===== src/rtl/pc_pkg.sv =====
// Shared types for the program-counter unit and the control unit that drives it.
package pc_pkg;

    typedef enum logic [1:0] {
        PC_4   = 2'd0,
        PC_IMM = 2'd1,
        PC_REG = 2'd2,
        PC_RET = 2'd3
    } pc_sel_e;

    localparam int unsigned PC_STEP_DEFAULT = 4;

endpackage


===== src/rtl/pc_unit_ras_if.sv =====
// Control-unit <-> PC-unit bundle: next-PC request in, PC and RAS status out.
interface pc_unit_ras_if #(
    parameter int unsigned XLEN      = 32,
    parameter int unsigned RAS_DEPTH = 4
) ();
    import pc_pkg::*;

    localparam int unsigned CntW = $clog2(RAS_DEPTH) + 1;

    logic            pc_write;
    pc_sel_e         pc_sel;
    logic [XLEN-1:0] imm_in;
    logic [XLEN-1:0] rs1_in;
    logic            ras_push;
    logic            ras_flush;

    logic [XLEN-1:0] pc;
    logic [CntW-1:0] ras_count;
    logic            ras_empty;
    logic            ras_full;
    logic            ras_underflow;
    logic            misalign_err;

    modport master (
        output pc_write, pc_sel, imm_in, rs1_in, ras_push, ras_flush,
        input  pc, ras_count, ras_empty, ras_full, ras_underflow, misalign_err
    );

    modport slave (
        input  pc_write, pc_sel, imm_in, rs1_in, ras_push, ras_flush,
        output pc, ras_count, ras_empty, ras_full, ras_underflow, misalign_err
    );

endinterface


===== src/rtl/pc_unit_ras_stack.sv =====
// Circular return-address stack: storage, top pointer and saturating occupancy count.
module ras_stack #(
    parameter int unsigned XLEN      = 32,
    parameter int unsigned RAS_DEPTH = 4
) (
    input  logic                         clk,
    input  logic                         arst_n,
    input  logic                         push_i,
    input  logic                         pop_i,
    input  logic                         flush_i,
    input  logic [XLEN-1:0]              wdata_i,
    output logic [XLEN-1:0]              rdata_o,
    output logic [$clog2(RAS_DEPTH):0]   count_o
);
    localparam int unsigned PtrW = $clog2(RAS_DEPTH);
    localparam int unsigned CntW = PtrW + 1;

    logic [XLEN-1:0] mem_q [RAS_DEPTH];
    logic [PtrW-1:0] top_q, top_d, waddr;
    logic [CntW-1:0] count_q, count_d;
    logic            we;

    // push+pop together is a swap: the top entry is replaced in place
    always_comb begin
        top_d   = top_q;
        count_d = count_q;
        we      = 1'b0;
        waddr   = top_q + PtrW'(1);
        if (flush_i) begin
            top_d   = '0;
            count_d = '0;
        end else if (push_i && pop_i) begin
            we    = 1'b1;
            waddr = top_q;
        end else if (push_i) begin
            we      = 1'b1;
            top_d   = top_q + PtrW'(1);
            count_d = (count_q == CntW'(RAS_DEPTH)) ? count_q : count_q + CntW'(1);
        end else if (pop_i && count_q != '0) begin
            top_d   = top_q - PtrW'(1);
            count_d = count_q - CntW'(1);
        end
    end

    always_ff @(posedge clk) begin
        if (!arst_n) begin
            top_q   <= '0;
            count_q <= '0;
        end else begin
            top_q   <= top_d;
            count_q <= count_d;
        end
    end

    always_ff @(posedge clk) begin
        if (arst_n && we) begin
            mem_q[waddr] <= wdata_i;
        end
    end

    assign rdata_o = mem_q[top_q];
    assign count_o = count_q;

endmodule


===== src/rtl/pc_unit_ras.sv =====
// Program counter with JALR support and a circular return-address stack.
// Optional target alignment check enabled by defining PC_ALIGN_CHECK_EN.
module pc_unit_ras import pc_pkg::*; #(
    parameter int unsigned    XLEN      = 32,
    parameter logic [XLEN-1:0] RESET_VEC = '0,
    parameter int unsigned    RAS_DEPTH = 4,
    parameter int unsigned    PC_STEP   = PC_STEP_DEFAULT
) (
    input  logic          clk,
    input  logic          arst_n,
    pc_unit_ras_if.slave  bus
);
    localparam int unsigned CntW = $clog2(RAS_DEPTH) + 1;

    logic [XLEN-1:0] pc_q, pc_d, pc_plus, reg_sum, target, ras_rdata;
    logic [CntW-1:0] ras_count;
    logic            under_q, under_d;
    logic            ret_ok, misaligned, push, pop;

    assign pc_plus = pc_q + XLEN'(PC_STEP);
    assign reg_sum = bus.rs1_in + bus.imm_in;
    assign ret_ok  = (ras_count != '0) && !bus.ras_flush;

    always_comb begin
        unique case (bus.pc_sel)
            PC_4:    target = pc_plus;
            PC_IMM:  target = pc_q + bus.imm_in;
            PC_REG:  target = {reg_sum[XLEN-1:1], 1'b0};
            default: target = ras_rdata;
        endcase
    end

`ifdef PC_ALIGN_CHECK_EN
    logic mis_q, mis_d;

    assign misaligned = (bus.pc_sel != PC_4) && (target[1:0] != 2'b00);
    // a return with nothing to pop reports underflow, not misalignment
    assign mis_d = bus.pc_write && misaligned && !(bus.pc_sel == PC_RET && !ret_ok);

    always_ff @(posedge clk) begin
        if (!arst_n) mis_q <= 1'b0;
        else         mis_q <= mis_d;
    end

    assign bus.misalign_err = mis_q;
`else
    assign misaligned       = 1'b0;
    assign bus.misalign_err = 1'b0;
`endif

    always_comb begin
        pc_d    = pc_q;
        under_d = 1'b0;
        push    = 1'b0;
        pop     = 1'b0;
        if (bus.pc_write) begin
            if (bus.pc_sel == PC_RET && !ret_ok) begin
                under_d = 1'b1;
                push    = bus.ras_push;
            end else if (!misaligned) begin
                pc_d = target;
                push = bus.ras_push;
                pop  = (bus.pc_sel == PC_RET);
            end
        end
    end

    always_ff @(posedge clk) begin
        if (!arst_n) begin
            pc_q    <= RESET_VEC;
            under_q <= 1'b0;
        end else begin
            pc_q    <= pc_d;
            under_q <= under_d;
        end
    end

    ras_stack #(
        .XLEN      (XLEN),
        .RAS_DEPTH (RAS_DEPTH)
    ) u_ras (
        .clk     (clk),
        .arst_n  (arst_n),
        .push_i  (push),
        .pop_i   (pop),
        .flush_i (bus.ras_flush),
        .wdata_i (pc_plus),
        .rdata_o (ras_rdata),
        .count_o (ras_count)
    );

    assign bus.pc            = pc_q;
    assign bus.ras_count     = ras_count;
    assign bus.ras_empty     = (ras_count == '0);
    assign bus.ras_full      = (ras_count == CntW'(RAS_DEPTH));
    assign bus.ras_underflow = under_q;

endmodule


===== src/flat_wrapper.sv =====
// flat-port wrapper written by rule: the top's interface ports become plain ports
module pc_unit_ras_flat import pc_pkg::*;
#(
    parameter int unsigned    XLEN      = 32,
    parameter logic [XLEN-1:0] RESET_VEC = '0,
    parameter int unsigned    RAS_DEPTH = 4,
    parameter int unsigned    PC_STEP   = PC_STEP_DEFAULT
)
  (clk, arst_n, bus_pc_write, bus_pc_sel, bus_imm_in, bus_rs1_in, bus_ras_push, bus_ras_flush, bus_pc, bus_ras_count, bus_ras_empty, bus_ras_full, bus_ras_underflow, bus_misalign_err);
  pc_unit_ras_if #(.XLEN(XLEN), .RAS_DEPTH(RAS_DEPTH)) bus_i ();
  input  logic clk;
  input  logic arst_n;
  input wire logic [$bits(bus_i.pc_write)-1:0] bus_pc_write;
  input wire logic [$bits(bus_i.pc_sel)-1:0] bus_pc_sel;
  input wire logic [$bits(bus_i.imm_in)-1:0] bus_imm_in;
  input wire logic [$bits(bus_i.rs1_in)-1:0] bus_rs1_in;
  input wire logic [$bits(bus_i.ras_push)-1:0] bus_ras_push;
  input wire logic [$bits(bus_i.ras_flush)-1:0] bus_ras_flush;
  output wire logic [$bits(bus_i.pc)-1:0] bus_pc;
  output wire logic [$bits(bus_i.ras_count)-1:0] bus_ras_count;
  output wire logic [$bits(bus_i.ras_empty)-1:0] bus_ras_empty;
  output wire logic [$bits(bus_i.ras_full)-1:0] bus_ras_full;
  output wire logic [$bits(bus_i.ras_underflow)-1:0] bus_ras_underflow;
  output wire logic [$bits(bus_i.misalign_err)-1:0] bus_misalign_err;
  assign bus_i.pc_write = bus_pc_write;
  assign bus_i.pc_sel = bus_pc_sel;
  assign bus_i.imm_in = bus_imm_in;
  assign bus_i.rs1_in = bus_rs1_in;
  assign bus_i.ras_push = bus_ras_push;
  assign bus_i.ras_flush = bus_ras_flush;
  assign bus_pc = bus_i.pc;
  assign bus_ras_count = bus_i.ras_count;
  assign bus_ras_empty = bus_i.ras_empty;
  assign bus_ras_full = bus_i.ras_full;
  assign bus_ras_underflow = bus_i.ras_underflow;
  assign bus_misalign_err = bus_i.misalign_err;
  pc_unit_ras #(.XLEN(XLEN), .RESET_VEC(RESET_VEC), .RAS_DEPTH(RAS_DEPTH), .PC_STEP(PC_STEP)) u_core (.clk(clk), .arst_n(arst_n), .bus(bus_i));
endmodule

===== config.mk =====
export PLATFORM = ihp-sg13g2
export DESIGN_NAME = pc_unit_ras_flat
export DESIGN_NICKNAME = d
export VERILOG_FILES = /design/src/rtl/pc_pkg.sv /design/src/rtl/pc_unit_ras_if.sv /design/src/rtl/pc_unit_ras_stack.sv /design/src/rtl/pc_unit_ras.sv /design/src/flat_wrapper.sv
export SDC_FILE = /design/constraint.sdc
export NUM_CORES = 1
export LEC_CHECK = 0
export ABC_AREA = 1
export BUFFER_PORTS_ARGS = -buffer_cell sg13g2_buf_4
export CORE_ASPECT_RATIO = 0.75
export CORE_UTILIZATION = 57
export DETAILED_ROUTE_END_ITERATION = 8
export PLACE_DENSITY = 0.77
export SLEW_MARGIN = 20
export SYNTH_ARGS = -nofsm -noshare
export SYNTH_HDL_FRONTEND = slang
export SYNTH_HIERARCHICAL = 1
export SYNTH_SLANG_ARGS = --single-unit
export TNS_END_PERCENT = 1

===== constraint.sdc =====
create_clock -name clk -period 5.52 [get_ports clk]
set_input_delay 0.828 -clock clk [delete_from_list [all_inputs] [get_ports clk]]
set_output_delay 0.828 -clock clk [all_outputs]
set_load 0.02 [all_outputs]

==> results.yml <==
layout:
  nets: 2163
  layout_commonest_cell: "nand2_1"
  area_growth_pct: 16.18
  fillers: 2060
  design_area_mm2: 0.02679
  drive_above_1_share_pct: 23.93
  final_cell_mix: "nand2_1 (314), nand2_2 (311), nand3_1 (192)"
  multi_input_area_mm2: 0.01258
  fin_util_pct: 67.94
  seqCellArea_mm2: 0.008230
  diodes: 0
setup_path:
  critPathMaxStageDelay_ns: 0.26
  r2r_cells: 29
  endpoint_kind: "flip-flop"
  cp_data_arrival_time_ns: 3.75
  reg2reg_from: "u_core/bus.pc[2]"
  crit_required_ns: 5.77
  cp_slowest_cell: "dfrbpq_1"
  regToRegSetupSlack_ns: 2.02
  cp_max_fo: 6
  criticalPathCategory: "flip-flop to flip-flop"
  start_kind: "flip-flop"
  worstSetupStartpoint: "u_core/bus.pc[2]"
  crit_top_cell: "nor2_2"
sta:
  slew_headroom_pct: 81.29
  fmax_mhz: 285.5
  clock_skew_ns: 0.01689
  rsz0062_at_grt: "no"
  setup_tns_ns: 0
  timing.final.crit_share_pct: 63.46
  hold_ws_ns: 0.2844
  setup_ws_ns: 2.017
  hold_violations: 0
  period_needed_ns: 3.503
  worst_pin_slew_ns: 0.4690
  setup-violations-final: 0
  drv_slew: 0
  drv_fanout: 1
floorplan:
  rows: 45
  coreArea_mm2: 0.03944
  die-area_mm2: 0.05591
  ioPinCount: 110
  initial_utilization_pct: 58.48
  tapCellCount: 0
  die_y_um: 209.2
  die_w_um: 267.3
power:
  power_leakage_nw: 941.6
  powerDensity_mw_per_mm2: 133.4
  ir_drop_mv: 2.804
place:
  dp_hpwl_um: 40480
  post-place-ws_ns: 1.915
  portBuffers: 108
  gp_congestion: 0.5431
  placed_area_mm2: 0.02525
grt:
  grt_pass1_wl_um: 77900
  grtUsageTotal_pct: 11.55
  overflow: 0
  antenna_found_initial: 0
  grt_pass1_vias: 12270
  grt_start_max_net_pins: 17
synth:
  yosysTopAreaCellShare_pct: 35.69
  ys_seq_elements: 168
  synth_area_leaders: "dfrbpq_1 (36%), nand2_2 (15%), nand2_1 (9.9%)"
  synth.distinct_cells: 37
  synth_cells: 1746
  syn_area_per_cell_um2: 13.21
  seq_area_frac_synth_pct: 35.69
  synth_area_mm2: 0.02306
  yosysTopAreaCell: "dfrbpq_1"
  ys_warn_count: 5
clock_tree:
  cts_sinks: 168
  cts_setup_buffers: 0
  h-tree-depth: 5
  clk_transition_reported_paths_ns: 0.03
  numCtsBuffers: 49
  ctsHoldBuffers: 0
  cts_tree: "done"
  insertion_delay_ns: 0.38
  cts_root_buffer: "buf_8"
  cts_buffer_depth: 3
  cts_resized: 0
detailed_routing:
  drc: 0
  detail_route.vias_per_cell: 5.682
  drtPass1Iterations: 5
  dr_total_vias: 11920
  drtIter0Drc: 613
  wl_per_cell_um: 23.55
  ant_nets: 0
  postRouteWirelength_um: 49410
worst_hold_path:
  min_from: "u_core/u_ras/mem_q[2][23]"
  min_path_cells: 2
  hold_path.class: "flip-flop to flip-flop"
run:
  maxCapViolations: 0
status:
  status: "finished with violations"
  violations: "max-fanout violations"
[per-layer routing]
metal   part of all wire, %  up-vias  GRT usage [%]  routed length, um
Metal5                0.069        -              0                 34
Metal4                  2.8       10         0.2915               1368
Metal3                   51      273          21.52              25200
Metal2                   46     5321          24.61              22810
Metal1                    -     6316              -                  -
[critical path, delay by kind of cell, from the launching register on]
kind                      cells  cell delay (ns)
and+or+nand+nor              23             2.45
AOI/OAI and AO/OA             2             0.28
DFF                           1             0.26
xor gates and xnor gates      1             0.25
buffers and inverters         3             0.15
[where the power goes]
part / total, mW / internal (mW) / switching (mW)
clock network: 1.30 / 0.864 / 0.433
registers: 1.82 / 1.76 / 0.0522
logic: 0.460 / 0.179 / 0.282
[cell type report]
cell class	instances	area share, %
Inverter	156	3.223
Sequential cell	168	30.72
Clock inverter	8	0.1625
Clock buffer	49	5.614
Timing Repair Buffer	215	8.749
Multi-Input combinational cell	1333	46.96
Tie cell	169	4.578
[cell usage after synthesis]
library cell  instances
nor3_2                7
and2_1                8
nor4_1                2
a221oi_1             42
a22oi_1              40
inv_1               150
nand4_1               1
nor2b_1              31
dfrbpq_1            168
buf_16                1
nor2_2               14
nand2b_1             25
nor3_1                4
buf_4                 1
nand3_1             192
nor2_1              118
a21o_1                2
inv_4                 1
nand2_1             314
and3_1                2
buf_8                42
or2_2                 1
or2_1                 1
o21ai_1              36
tielo                 1
tiehi                 2
xnor2_1              37
a21oi_2               2
nand3b_1             13
a21oi_1             120
buf_1                37
inv_2                 5
xor2_1                6
nand2b_2              1
nand2_2             311
nor2b_2               3
buf_2                 5
[cells by family (layout without fill, tap and decap cells)]
| kind of cell | count (synthesis) | count (layout) | share of synthesized area [%] |
|---|---|---|---|
| simple gates | 1048 | 1048 | 40.95 |
| xor+xnor | 43 | 43 | 2.707 |
| buf+inv | 242 | 428 | 9.662 |
| flops | 168 | 168 | 35.69 |
| other cells | 3 | 169 | 0.09442 |
| compound gates | 242 | 242 | 10.90 |
[final timing paths]
path / to
worst max-delay path: u_core/bus.pc[30]
worst min-delay path: u_core/u_ras/mem_q[2][23]
worst max register to register: u_core/bus.pc[30]
worst min register to register: u_core/u_ras/mem_q[2][23]
[metrics by stage]
stage | instances | power, mW
CTS | 2098 | 3.573
global placement | 2041 | 2.268
finish | 2098 | 3.574
detailed placement | 2041 | 2.282
floorplan | 1912 | 2.137
global route | 2098 | 3.689
[flip-flops by register name, summed over array words and instances, names as in the netlist, named ones only]
register	count
u_core/u_ras/top_q	2
u_core/bus.pc	32
u_core/u_ras/mem_q	128
u_core/bus.ras_underflow	1
u_core/u_ras/count_o	3
Power figures use the tool's default switching activity.
